## src/rtl/fpalu_arbiter_if.sv

```systemverilog
// fpalu_arbiter_if: requester-side request/response bus of the shared FPALU arbiter
interface fpalu_arbiter_if #(
    parameter int NREQ = 3,
    parameter int DW = 29
);
    logic [NREQ-1:0] req_valid;
    logic [NREQ-1:0] req_lock;
    logic [2*NREQ-1:0] req_opcode;
    logic [DW*NREQ-1:0] req_a;
    logic [DW*NREQ-1:0] req_b;
    logic [NREQ-1:0] req_ready;
    logic [NREQ-1:0] rsp_valid;
    logic [DW-1:0] rsp_data;
    modport master (
        output req_valid, req_lock, req_opcode, req_a, req_b,
        input  req_ready, rsp_valid, rsp_data
    );
    modport slave (
        input  req_valid, req_lock, req_opcode, req_a, req_b,
        output req_ready, rsp_valid, rsp_data
    );
endinterface

```

## src/rtl/fpalu_arbiter.sv

```systemverilog
// fpalu_arbiter: round-robin arbiter with lockable bursts sharing one pipelined FPALU
module fpalu_arbiter #(
    parameter int NREQ = 3,
    parameter int DW = 29,
    parameter int LATENCY = 4,
    parameter int LOCK_MAX = 64
) (
    input  logic clk,
    input  logic rst,
    fpalu_arbiter_if.slave bus,
    output logic alu_issue,
    output logic [1:0] alu_opcode,
    output logic [DW-1:0] alu_a,
    output logic [DW-1:0] alu_b,
    input  logic [DW-1:0] alu_y,
    output logic err_lock_timeout
);
    localparam int IW = NREQ > 1 ? $clog2(NREQ) : 1;
    localparam int CW = $clog2(LOCK_MAX + 1);
    localparam logic [NREQ-1:0] ONE = NREQ'(1);
    typedef enum logic {ARB, LOCKED} state_t;
    state_t state, state_nx;
    logic [IW-1:0] rr_ptr, rr_nx, owner, owner_nx, win, idx, grant;
    logic [CW-1:0] lock_cnt, cnt_nx;
    logic found, accept, lock, cap, timeout;
    logic [1:0] sel_op;
    logic [DW-1:0] sel_a, sel_b;
    logic [LATENCY:0] tag_v;
    logic [LATENCY:0][IW-1:0] tag_id;

    // scan downwards so the requester closest to rr_ptr is the last one written
    always_comb begin
        win = '0;
        found = 1'b0;
        idx = '0;
        for (int k = NREQ - 1; k >= 0; k--) begin
            idx = IW'((int'(rr_ptr) + k) % NREQ);
            if (bus.req_valid[idx]) begin
                win = idx;
                found = 1'b1;
            end
        end
    end

    always_comb begin
        grant = state == LOCKED ? owner : win;
        accept = !rst && (state == LOCKED ? bus.req_valid[owner] : found);
        bus.req_ready = accept ? ONE << grant : '0;
        lock = bus.req_lock[grant];
        cap = lock_cnt == CW'(LOCK_MAX - 1);
        timeout = accept && state == LOCKED && lock && cap;
        state_nx = accept ? (lock && !timeout ? LOCKED : ARB) : state;
        rr_nx = accept && state == ARB ? IW'((int'(grant) + 1) % NREQ) : rr_ptr;
        owner_nx = accept && state == ARB ? grant : owner;
        cnt_nx = state_nx == ARB ? '0 : accept ? (state == ARB ? CW'(1) : lock_cnt + CW'(1)) : lock_cnt;
        sel_op = '0;
        sel_a = '0;
        sel_b = '0;
        for (int i = 0; i < NREQ; i++)
            if (grant == IW'(i)) begin
                sel_op = bus.req_opcode[2*i +: 2];
                sel_a = bus.req_a[DW*i +: DW];
                sel_b = bus.req_b[DW*i +: DW];
            end
    end

    always_ff @(posedge clk) begin
        if (rst) begin
            state <= ARB;
            rr_ptr <= '0;
            owner <= '0;
            lock_cnt <= '0;
            err_lock_timeout <= 1'b0;
            alu_issue <= 1'b0;
            alu_opcode <= '0;
            alu_a <= '0;
            alu_b <= '0;
            tag_v <= '0;
            tag_id <= '0;
            bus.rsp_valid <= '0;
            bus.rsp_data <= '0;
        end else begin
            state <= state_nx;
            rr_ptr <= rr_nx;
            owner <= owner_nx;
            lock_cnt <= cnt_nx;
            err_lock_timeout <= err_lock_timeout | timeout;
            alu_issue <= accept;
            if (accept) begin
                alu_opcode <= sel_op;
                alu_a <= sel_a;
                alu_b <= sel_b;
            end
            tag_v <= {tag_v[LATENCY-1:0], accept};
            tag_id <= {tag_id[LATENCY-1:0], grant};
            bus.rsp_valid <= tag_v[LATENCY] ? ONE << tag_id[LATENCY] : '0;
            if (tag_v[LATENCY]) bus.rsp_data <= alu_y;
        end
    end
endmodule

```

## src/flat_wrapper.sv

```systemverilog
// flat-port wrapper written by rule: the top's interface ports become plain ports
module fpalu_arbiter_flat 
#(
    parameter int NREQ = 3,
    parameter int DW = 29,
    parameter int LATENCY = 4,
    parameter int LOCK_MAX = 64
)
  (clk, rst, alu_issue, alu_opcode, alu_a, alu_b, alu_y, err_lock_timeout, bus_req_valid, bus_req_lock, bus_req_opcode, bus_req_a, bus_req_b, bus_req_ready, bus_rsp_valid, bus_rsp_data);
  fpalu_arbiter_if #(.NREQ(NREQ), .DW(DW)) bus_i ();
  input  logic clk;
  input  logic rst;
  output logic alu_issue;
  output logic [1:0] alu_opcode;
  output logic [DW-1:0] alu_a;
  output logic [DW-1:0] alu_b;
  input  logic [DW-1:0] alu_y;
  output logic err_lock_timeout;
  input wire logic [$bits(bus_i.req_valid)-1:0] bus_req_valid;
  input wire logic [$bits(bus_i.req_lock)-1:0] bus_req_lock;
  input wire logic [$bits(bus_i.req_opcode)-1:0] bus_req_opcode;
  input wire logic [$bits(bus_i.req_a)-1:0] bus_req_a;
  input wire logic [$bits(bus_i.req_b)-1:0] bus_req_b;
  output wire logic [$bits(bus_i.req_ready)-1:0] bus_req_ready;
  output wire logic [$bits(bus_i.rsp_valid)-1:0] bus_rsp_valid;
  output wire logic [$bits(bus_i.rsp_data)-1:0] bus_rsp_data;
  assign bus_i.req_valid = bus_req_valid;
  assign bus_i.req_lock = bus_req_lock;
  assign bus_i.req_opcode = bus_req_opcode;
  assign bus_i.req_a = bus_req_a;
  assign bus_i.req_b = bus_req_b;
  assign bus_req_ready = bus_i.req_ready;
  assign bus_rsp_valid = bus_i.rsp_valid;
  assign bus_rsp_data = bus_i.rsp_data;
  fpalu_arbiter #(.NREQ(NREQ), .DW(DW), .LATENCY(LATENCY), .LOCK_MAX(LOCK_MAX)) u_core (.clk(clk), .rst(rst), .bus(bus_i), .alu_issue(alu_issue), .alu_opcode(alu_opcode), .alu_a(alu_a), .alu_b(alu_b), .alu_y(alu_y), .err_lock_timeout(err_lock_timeout));
endmodule
```

## config.mk

```make
export PLATFORM = asap7
export DESIGN_NAME = fpalu_arbiter_flat
export DESIGN_NICKNAME = d
export VERILOG_FILES = /design/src/rtl/fpalu_arbiter_if.sv /design/src/rtl/fpalu_arbiter.sv /design/src/flat_wrapper.sv
export SDC_FILE = /design/constraint.sdc
export NUM_CORES = 1
export LEC_CHECK = 0
export ABC_CLOCK_PERIOD_IN_PS = 830
export BUFFER_PORTS_ARGS = -buffer_cell BUFx3_ASAP7_75t_R
export CAP_MARGIN = 20
export CORE_ASPECT_RATIO = 0.7
export CORE_MARGIN = 2
export CORE_UTILIZATION = 45
export CORNER = TC
export CTS_CLUSTER_DIAMETER = 10
export DETAILED_ROUTE_END_ITERATION = 10
export MAX_ROUTING_LAYER = M5
export PLACE_DENSITY_LB_ADDON = 0.15
export SYNTH_ARGS = -nofsm -noshare
export SYNTH_HDL_FRONTEND = slang
export SYNTH_SLANG_ARGS = --single-unit
export TNS_END_PERCENT = 50
```

## constraint.sdc

```tcl
# times in ps, capacitances in fF
create_clock -name clk -period 830 [get_ports clk]
set_clock_uncertainty 5 [all_clocks]
set_input_delay 166 -clock clk [delete_from_list [all_inputs] [get_ports clk]]
set_output_delay 166 -clock clk [all_outputs]
set_load 0.5 [all_outputs]
```

==> qor.txt, run 1 <==
Netlist cell types = 35
Final Slew Violations = 0
vias per inst = 7.541
grt total ovfl = 0
most common cell in the netlist = DFFHQNx1
number of global-route vias before repair = 7093
RePlAce Congestion = 0.6775
Worst Tran Pin Value = 280.0 ps
root buf cell = BUFx4
PortBufs = 313
synthesized area = 85.29 µm²
Die Y-Extent = 15.52 µm
Initial DRC Count = 249
period utilization = 0.7580
Core ar. = 185.5 µm²
placed wire-length estimate = 2.119 mm
first-pass GRT wire length = 3.990 mm
Synth area leader = DFFHQNx1
ys flop type = DFFHQNx1
# diodes = 0
Required @ worst endpoint = 659 ps
highest clock rate = 1590 MHz
Die ar. = 317.4 µm²
CTS clk-pin slew, worst paths = 15 ps
min cycle time layout = 629.1 ps
clock tree sinks = 120
Routed Antenna Nets = 0
Clock Path Buffers = 2
post-synthesis sequential area ratio = 0.4103
Post-synth ARST share = 0
critical path arrival = 458 ps
IR drop worst, VDD = 0.003461 V
CP endpoint kind = output pin
top post-synthesis cells by count = DFFHQNx1 (120), INVx1 (106), AO21x1 (63), OA21x2 (63), BUFx2 (44)
worst skew pair latency = 85 ps
Mapped Cells = 653
crit path launch type = flip-flop
post-detailed-route wirelength per cell = 2.697 µm
DIE WIDTH = 20.46 µm
ratio of cells with drive above 1 in the final layout = 0.5440
# placed instances = 995
Yosys reg bits = 120
total routed wirelength = 2.770 mm
r2r setup slk = 374 ps
Layout Cells excl Fill = 1027
CP Max Fanout = 46
Pre-Repair DR Iteration Count = 4
max_cap viols = 0
critical path class = reg2out
Initial Util = 0.4597
total CTS buffers = 17
Rel. slew slack = 0.1249
Yosys Warn Count = 1
mean area per synthesized cell = 0.1306 µm²
via count = 7745
# rows = 42
Pwr Density = 6109 mW/mm²
DRC Markers = 0
CTS tree = built
hold slack = 39.44 ps
HP Class = reg2reg
CTS resizes = 0
deepest level of the CTS H-tree = 4
static leakage power = 113.6 nW
Synthesized Nets = 870
setup_tns = 0 ps
Hold Fails Final Rpt = 0
Final #Nets = 1147
Hold-fix buffers, CTS = 0
io pins = 314
total track usage = 0.1309
synth-to-layout area growth = 36.91%
top-area cell type share of the netlist area = 0.4103
RSZ-0062 raised after global routing = no
final setup fails = 0
largest net degree at the start of global routing = 97
largest cells by area after synthesis = DFFHQNx1 (41%), OA21x2 (7.5%), AO222x2 (6.8%), AO21x1 (6.5%), INVx1 (5.4%)
outcome = finished clean
post-CTS setup buffers = 0
[stage by stage]
stage	worst slack (ps)	util	total power, W	cell area, µm²
floorplan	306.0	-	0.0004155	85.29
global placement	217.8	0.5935	0.0004774	110.1
detailed placement	213.7	0.5935	0.0004800	110.1
CTS	210.6	0.6293	0.0007153	116.8
global route	186.1	0.6293	0.0007335	116.8
finish	200.9	0.6293	0.0007133	116.8
[final timing paths]
kind         cells past startpoint            start               end
max                              6     u_core.state  bus_req_ready[0]
min                              1  u_core.tag_v[2]   u_core.tag_v[3]
max reg2reg                      8     u_core.state  u_core.alu_b[23]
min reg2reg                      1  u_core.tag_v[2]   u_core.tag_v[3]
[layout by cell type, fill, tap and decap left out, drive strengths merged, types with 6 or more instances in the layout]
cell type / n
BUF: 344
DFFHQN: 120
INV: 116
AO21: 63
OA21: 63
OA211: 37
NAND2: 37
AO222: 33
AO32: 29
AND5: 27
NOR2: 17
AND2: 14
OAI21: 6
[power breakdown]
group / internal [W] / switching, W
Combinational: 0.000135 / 0.000108
Sequential: 0.000221 / 0.0000121
Clock: 0.000157 / 0.0000802
[sequential cells by signal, summed over array words and instances (netlist names)]
name	count
u_core.state	1
u_core.tag_id	10
u_core.err_lock_timeout	1
u_core.owner	2
u_core.alu_a	29
u_core.bus.rsp_data	29
u_core.alu_opcode	2
u_core.rr_ptr	2
u_core.alu_b	29
u_core.lock_cnt	7
u_core.bus.rsp_valid	3
u_core.tag_v	5
[cell type report]
| class | instances | area [µm²] |
|---|---|---|
| clock buffer | 25 | 5.949 |
| clock inverter | 7 | 0.6998 |
| fill | 949 | 68.77 |
| inverter | 109 | 4.811 |
| multi-input combinational | 363 | 39.95 |
| sequential | 120 | 35.01 |
| tap | 84 | 2.449 |
| timing repair buffer | 319 | 27.91 |
[critical path, cell delays in order, from the launching register on]
cell	delay, ps
DFFHQNx1	91
AND2x2	43
AO32x1	39
OR3x2	68
AND2x4	56
AND2x2	39
BUFx3	18
[cells by family after synthesis]
| group | synth area share |
|---|---|
| compound gates | 0.3356 |
| flops | 0.4103 |
| buf+inv | 0.1214 |
| simple gates | 0.1309 |
| xor+xnor | 0.001880 |
[metal layers]
| metal | global-route usage | vias to the layer above | wire, µm |
|---|---|---|---|
| M6 | - | 0 | 0 |
| M7 | - | - | 0 |
| M2 | 0.2079 | 3944 | 965 |
| M4 | 0.06454 | 200 | 446 |
| M1 | - | 2918 | - |
| M3 | 0.1691 | 683 | 1083 |
| M5 | 0.06016 | 0 | 274 |
No activity file was read; power rests on OpenSTA's default activity.
==> run 2: changes to the inputs <==
--- a/config.mk
+++ b/config.mk
@@ -5,12 +5,12 @@
 export SDC_FILE = /design/constraint.sdc
 export NUM_CORES = 1
 export LEC_CHECK = 0
-export ABC_CLOCK_PERIOD_IN_PS = 830
+export ABC_CLOCK_PERIOD_IN_PS = 520
 export BUFFER_PORTS_ARGS = -buffer_cell BUFx3_ASAP7_75t_R
 export CAP_MARGIN = 20
 export CORE_ASPECT_RATIO = 0.7
 export CORE_MARGIN = 2
-export CORE_UTILIZATION = 45
+export CORE_UTILIZATION = 44
 export CORNER = TC
 export CTS_CLUSTER_DIAMETER = 10
 export DETAILED_ROUTE_END_ITERATION = 10
==> constraint.sdc (replaced) <==
# times in ps, capacitances in fF
create_clock -name clk -period 520 [get_ports clk]
set_clock_uncertainty 5 [all_clocks]
set_input_delay 104 -clock clk [delete_from_list [all_inputs] [get_ports clk]]
set_output_delay 104 -clock clk [all_outputs]
set_load 0.5 [all_outputs]
==> run 2 against run 1 <==
Setup slack lost 180 ps. Worst hold slack lost 0.11 ps. Sequential share of layout area grew 0.076 points. Power grew 55%. Critical path type unchanged. Critical endpoint unchanged. Highest routed layer unchanged.
==> qor.txt, run 2 (synthesis results as in run 1) <==
clock tree sinks = 120 (unchanged)
Pre-Repair DR Iteration Count = 4 (unchanged)
critical path arrival = 393 ps (-65 ps)
CTS clk-pin slew, worst paths = 16 ps (about the same)
total track usage = 0.1332 (+0.002273)
static leakage power = 113.2 nW (-0.34%)
Worst path max stage delay = 86 ps (-5 ps)
hold slack = 39.33 ps (-0.1087 ps)
HP Class = reg2reg
PortBufs = 313 (unchanged)
placed cell areas = 110.5 µm² (+0.37%)
CP Max Fanout = 24 (-48%)
number of global-route vias before repair = 7218 (+1.8%)
via count = 7815 (+0.90%)
DIE WIDTH = 20.64 µm (+0.91%)
Reg2Reg Launch Point = u_core.state
Int Power = 0.0007880 W (+54%)
Worst path slowest cell = DFFHQNx2
ratio of cells with drive above 1 in the final layout = 0.5476 (+0.003560)
most frequent cells in the layout = BUFx3 (322), DFFHQNx1 (118), INVx1 (106), AO21x1 (63), OA21x2 (63)
# rows = 42 (unchanged)
R2R cell count = 6 (-2)
setup_tns = 0 ps (unchanged)
Hold Path Origin = u_core.tag_id[1]
total routed wirelength = 2.827 mm (+2.1%)
critical path class = reg2out
Hold-fix buffers, CTS = 0 (unchanged)
clock share of power = 0.312 (-0.021)
Die Y-Extent = 15.65 µm (+0.84%)
finished layout cell area = 116.5 µm² (-0.21%)
Clock Path Buffers = 2 (unchanged)
min cycle time layout = 502.2 ps
highest clock rate = 1991 MHz
placed wire-length estimate = 2.154 mm (+1.6%)
Pwr Density = 9503 mW/mm² (+56%)
io pins = 314 (unchanged)
first-pass GRT wire length = 4.151 mm (+4.0%)
sequence of cells on the critical path = AND2x2 -> AO32x1 -> OR3x2 -> AND2x4 -> AND2x2 -> BUFx3
worst skew pair latency = 83 ps (-2 ps)
RePlAce Congestion = 0.6429 (-5.1%)
Worst Tran Pin Value = 194.6 ps (-85.40 ps)
Die ar. = 323.0 µm² (+1.8%)
outcome = finished clean
# diodes = 0 (unchanged)
r2r setup slk = 81 ps (-293 ps)
Rel. slew slack = 0.3918 (+0.2669)
Final #Nets = 1151 (+0.35%)
post-detailed-route wirelength per cell = 2.745 µm (+1.8%)
most frequent CP cell = AND2x2
top flop regs = u_core.alu_a (29), u_core.alu_b (29), u_core.bus.rsp_data (29)
Sw Pwr = 0.0003191 W (+60%)
CTS tree = built
Hold Path Stages = 1 (unchanged)
Switching Fraction = 0.2882 (+0.007769)
Initial DRC Count = 271 (+8.8%)
Core ar. = 188.0 µm² (+1.3%)
Total Power = 0.001107 W (+55%)
fill cell total of the finished layout = 969 (+2.1%)
RR Endpoint = u_core.lock_cnt[3]
CP endpoint kind = output pin
commonest non-fill, non-tap cell in the layout = BUFx3
largest net degree at the start of global routing = 97 (unchanged)
root buf cell = BUFx4
Initial Util = 0.4537 (-0.005991)
vias per inst = 7.587 (+0.61%)
final setup fails = 0 (unchanged)
Required @ worst endpoint = 411 ps (-248 ps)
WHS Endpoint = u_core.tag_id[3]
deepest level of the CTS H-tree = 4 (unchanged)
crit path launch type = flip-flop
grt total ovfl = 0 (unchanged)
IR drop worst, VDD = 0.007032 V (+100%)
DRC Markers = 0 (unchanged)
Hold Fails Final Rpt = 0 (unchanged)
synth-to-layout area growth = 36.61%
Comb pwr share = 0.352 (+0.012)
max_cap viols = 0 (unchanged)
Routed Antenna Nets = 0 (unchanged)
RSZ-0062 raised after global routing = no
post-place setup slack = 73.58 ps (-140.1 ps)
period utilization = 0.9658
Final Slew Violations = 0 (unchanged)
CP startpoint = u_core.state
total CTS buffers = 17 (unchanged)
Sequential Power Share = 0.337 (+0.010)
Worst Setup Slack, final = 17.79 ps (-183.1 ps)
[run 2: per-stage QoR]
stage                       util  std cells
after floorplan                -        653
after global placement    0.5879        999
after detailed placement  0.5879        999
after CTS                 0.6197       1030
after global routing      0.6198       1030
final                     0.6198       1030
[run 2: cell type report]
class	instances	area [µm²]	share of cell area
Clock buffer	22	5.088	0.04367
Clock inverter	9	0.8748	0.007508
Inverter	109	4.811	0.04129
Multi-Input combinational cell	363	39.96	0.3430
Sequential cell	120	35.02	0.3006
Tap cell	84	2.449	0.02102
Timing Repair Buffer	323	28.31	0.2430
[run 2: timing repair]
item | 4_1_cts | 5_1_grt
setup endpoints to repair | 0 | 2
setup buffers | 0 | 0
resized for setup | 0 | 2
[run 2: metal layers]
layer,vias to the layer above,routed length (µm),global-route usage
M3,706,1100,0.1700
M1,2925,-,-
M4,210,407,0.06041
M6,0,0,-
M7,-,0,-
M5,0,288,0.05867
M2,3974,1031,0.2197
[run 2: power by group through the flow]
stage | logic, W | clock network (W) | registers [W]
global placement | 0.000384 | 0 | 0.000381
global route | 0.000409 | 0.000357 | 0.000375
floorplan | 0.000286 | 0 | 0.000377
detailed placement | 0.000388 | 0 | 0.000382
CTS | 0.000390 | 0.000348 | 0.000373
finish | 0.000389 | 0.000345 | 0.000373
[run 2: how the worst max path moves through the flow]
stage                    endpoint  cells past startpoint
6_report         bus_req_ready[0]                      6
5_1_grt          bus_req_ready[0]                      6
4_1_cts          bus_req_ready[2]                      5
3_5_place_dp   u_core.lock_cnt[3]                      7
3_3_place_gp     bus_req_ready[2]                      6
2_1_floorplan    bus_req_ready[0]                      8
[run 2: critical path: cells and delay by family (launching register included)]
| kind | cells | cell delay (ps) |
|---|---|---|
| simple gates | 4 | 161 |
| flops | 1 | 86 |
| compound gates | 1 | 38 |
| buf+inv | 1 | 17 |
==> run 3: changes to the inputs <==
--- a/config.mk
+++ b/config.mk
@@ -16,6 +16,7 @@
 export DETAILED_ROUTE_END_ITERATION = 10
 export MAX_ROUTING_LAYER = M5
 export PLACE_DENSITY_LB_ADDON = 0.15
+export SETUP_SLACK_MARGIN = 40.0
 export SYNTH_ARGS = -nofsm -noshare
 export SYNTH_HDL_FRONTEND = slang
 export SYNTH_SLANG_ARGS = --single-unit
==> run 3 against run 2 <==
First-iteration DRC count decreased by 5.9%. Fmax rose by 7.5%. Critical path depth unchanged. Global-route usage rose by 0.15 points. Non-clock buffer count grew 6. Setup slack improved by 35 ps. Worst hold slack better by 0.15 ps. Combinational power increased by 3%. Power is 0.82% higher. Routed wire length is 1.1% higher. Clock power hardly changed. Largest power group unchanged.
==> qor.txt, run 3 (synthesis results as in run 1) <==
outcome = finished clean
highest clock rate = 2140 MHz (+7.5%)
crit path launch type = flip-flop
M2 Track Usage GR = 0.2212 (+0.001498)
number of global-route vias before repair = 7280 (+0.86%)
Pwr Density = 9524 mW/mm² (+0.23%)
root buf cell = BUFx4
via count = 7791 (-0.31%)
finished layout cell area = 117.2 µm² (+0.59%)
Die Y-Extent = 15.65 µm (unchanged)
RePlAce Congestion = 0.6429 (unchanged)
r2r setup slk = 117 ps (+36 ps)
CP endpoint kind = output pin
WHS Endpoint = u_core.tag_id[3]
final setup fails = 0 (unchanged)
io pins = 314 (unchanged)
DIE WIDTH = 20.64 µm (unchanged)
M3 usage = 0.1741 (+0.004083)
Hold Path Stages = 1 (unchanged)
min cycle time layout = 467.3 ps (-34.94 ps)
HP Class = reg2reg
Required @ worst endpoint = 411 ps (about the same)
busiest grt layer = M2
Initial Util = 0.4537 (unchanged)
CTS tree = built
Routed Antenna Nets = 0 (unchanged)
clock tree sinks = 120 (unchanged)
period utilization = 0.8986 (-0.06718)
Core ar. = 188.0 µm² (unchanged)
most frequent cells in the layout = BUFx3 (327), DFFHQNx1 (118), INVx1 (106), AO21x1 (63), OA21x2 (63)
critical path class = reg2out
DRC Markers = 0 (unchanged)
placed wire-length estimate = 2.154 mm (unchanged)
Rel. slew slack = 0.3987 (+0.006854)
RSZ-0062 raised after global routing = no
Initial DRC Count = 255 (-5.9%)
synth-to-layout area growth = 37.42%
Final Slew Violations = 0 (unchanged)
Reg2Reg Launch Point = u_core.state
setup_tns = 0 ps (unchanged)
hold slack = 39.48 ps (+0.1456 ps)
ratio of cells with drive above 1 in the final layout = 0.5509 (+0.003323)
# diodes = 0 (unchanged)
placed cell areas = 110.5 µm² (unchanged)
Clock Path Buffers = 2 (unchanged)
PortBufs = 313 (unchanged)
# rows = 42 (unchanged)
worst skew pair latency = 83 ps (about the same)
R2R cell count = 6 (unchanged)
Hold Fails Final Rpt = 0 (unchanged)
max_cap viols = 0 (unchanged)
top flop regs = u_core.alu_a (29), u_core.alu_b (29), u_core.bus.rsp_data (29)
Die ar. = 323.0 µm² (unchanged)
IR drop worst, VDD = 0.007011 V (-0.29%)
total track usage = 0.1346 (+0.001479)
largest net degree at the start of global routing = 97 (unchanged)
first-pass GRT wire length = 4.197 mm (+1.1%)
GR Layer Usage M4 = 0.06041 (unchanged)
critical path arrival = 358 ps (-35 ps)
total CTS buffers = 17 (unchanged)
deepest level of the CTS H-tree = 4 (unchanged)
grt total ovfl = 0 (unchanged)
Worst Tran Pin Value = 192.4 ps (-2.193 ps)
total routed wirelength = 2.858 mm (+1.1%)
post-detailed-route wirelength per cell = 2.756 µm (+0.41%)
commonest non-fill, non-tap cell in the layout = BUFx3
CTS clk-pin slew, worst paths = 16 ps (about the same)
Pre-Repair DR Iteration Count = 5 (+1)
RR Endpoint = u_core.lock_cnt[3]
vias per inst = 7.513 (-0.98%)
static leakage power = 114.3 nW (+0.97%)
CP Max Fanout = 12 (-50%)
Hold Path Origin = u_core.tag_id[1]
Final #Nets = 1158 (+0.61%)
## run 3: changes by cell type in the layout (fill, tap and decap cells not counted), sizes merged
cell  before  now
BUF      345  351
OR3        3    4
## run 3: through the flow
step | utilization | worst slack [ps] | std cells | power, W
after global placement | 0.5879 | 78.69 | 999 | 0.0007654
after global routing | 0.6235 | 43.86 | 1037 | 0.001149
after detailed placement | 0.5879 | 73.58 | 999 | 0.0007698
after CTS | 0.6233 | 44.21 | 1037 | 0.001120
final | 0.6235 | 52.72 | 1037 | 0.001116
after floorplan | - | 120.0 | 653 | 0.0006632
## run 3: worst max path at each step
stage                     slack [ps]                  to              from
after CTS                         44    bus_req_ready[2]  u_core.rr_ptr[1]
after detailed placement          74  u_core.lock_cnt[3]  bus_req_valid[2]
after global placement            79    bus_req_ready[2]  bus_req_valid[2]
after global routing              44    bus_req_ready[0]      u_core.state
after floorplan                  120    bus_req_ready[0]  bus_req_valid[1]
final                             53    bus_req_ready[0]      u_core.state
## run 3: per-layer routing
| metal | wire length [µm] | part of all wire | vias to the layer above |
|---|---|---|---|
| M5 | 289 | 0.10 | 0 |
| M6 | 0 | 0 | 0 |
| M3 | 1117 | 0.39 | 707 |
| M7 | 0 | 0 | - |
| M1 | - | - | 2941 |
| M4 | 418 | 0.15 | 213 |
| M2 | 1032 | 0.36 | 3930 |
## run 3: where the power goes
group	internal, W	total (W)	switching, W
Combinational	0.000223	0.000400	0.000177
Sequential	0.000353	0.000371	0.0000182
Clock	0.000217	0.000345	0.000127
## run 3: what timing repair did
item	4_1_cts	5_1_grt
resized for setup	1	2
pin swaps	1	0
endpoints found under the setup margin	3	1
setup buffers	6	0
hold buffers	0	0
cloned	1	0
## run 3: final cells by class
class	count	area, µm²
clock buffer	22	5.088
clock inverter	9	0.8748
fill	968	70.79
inverter	109	4.811
multi-input combinational	364	40.07
sequential	120	35.02
tap	84	2.449
timing repair buffer	329	28.90
## run 3: critical path: stages, from the launching register on
cell	delay, ps
DFFHQNx2	73
BUFx3	32
AO32x1	43
OR3x2	58
AND2x4	30
AND2x2	19
BUFx3	18
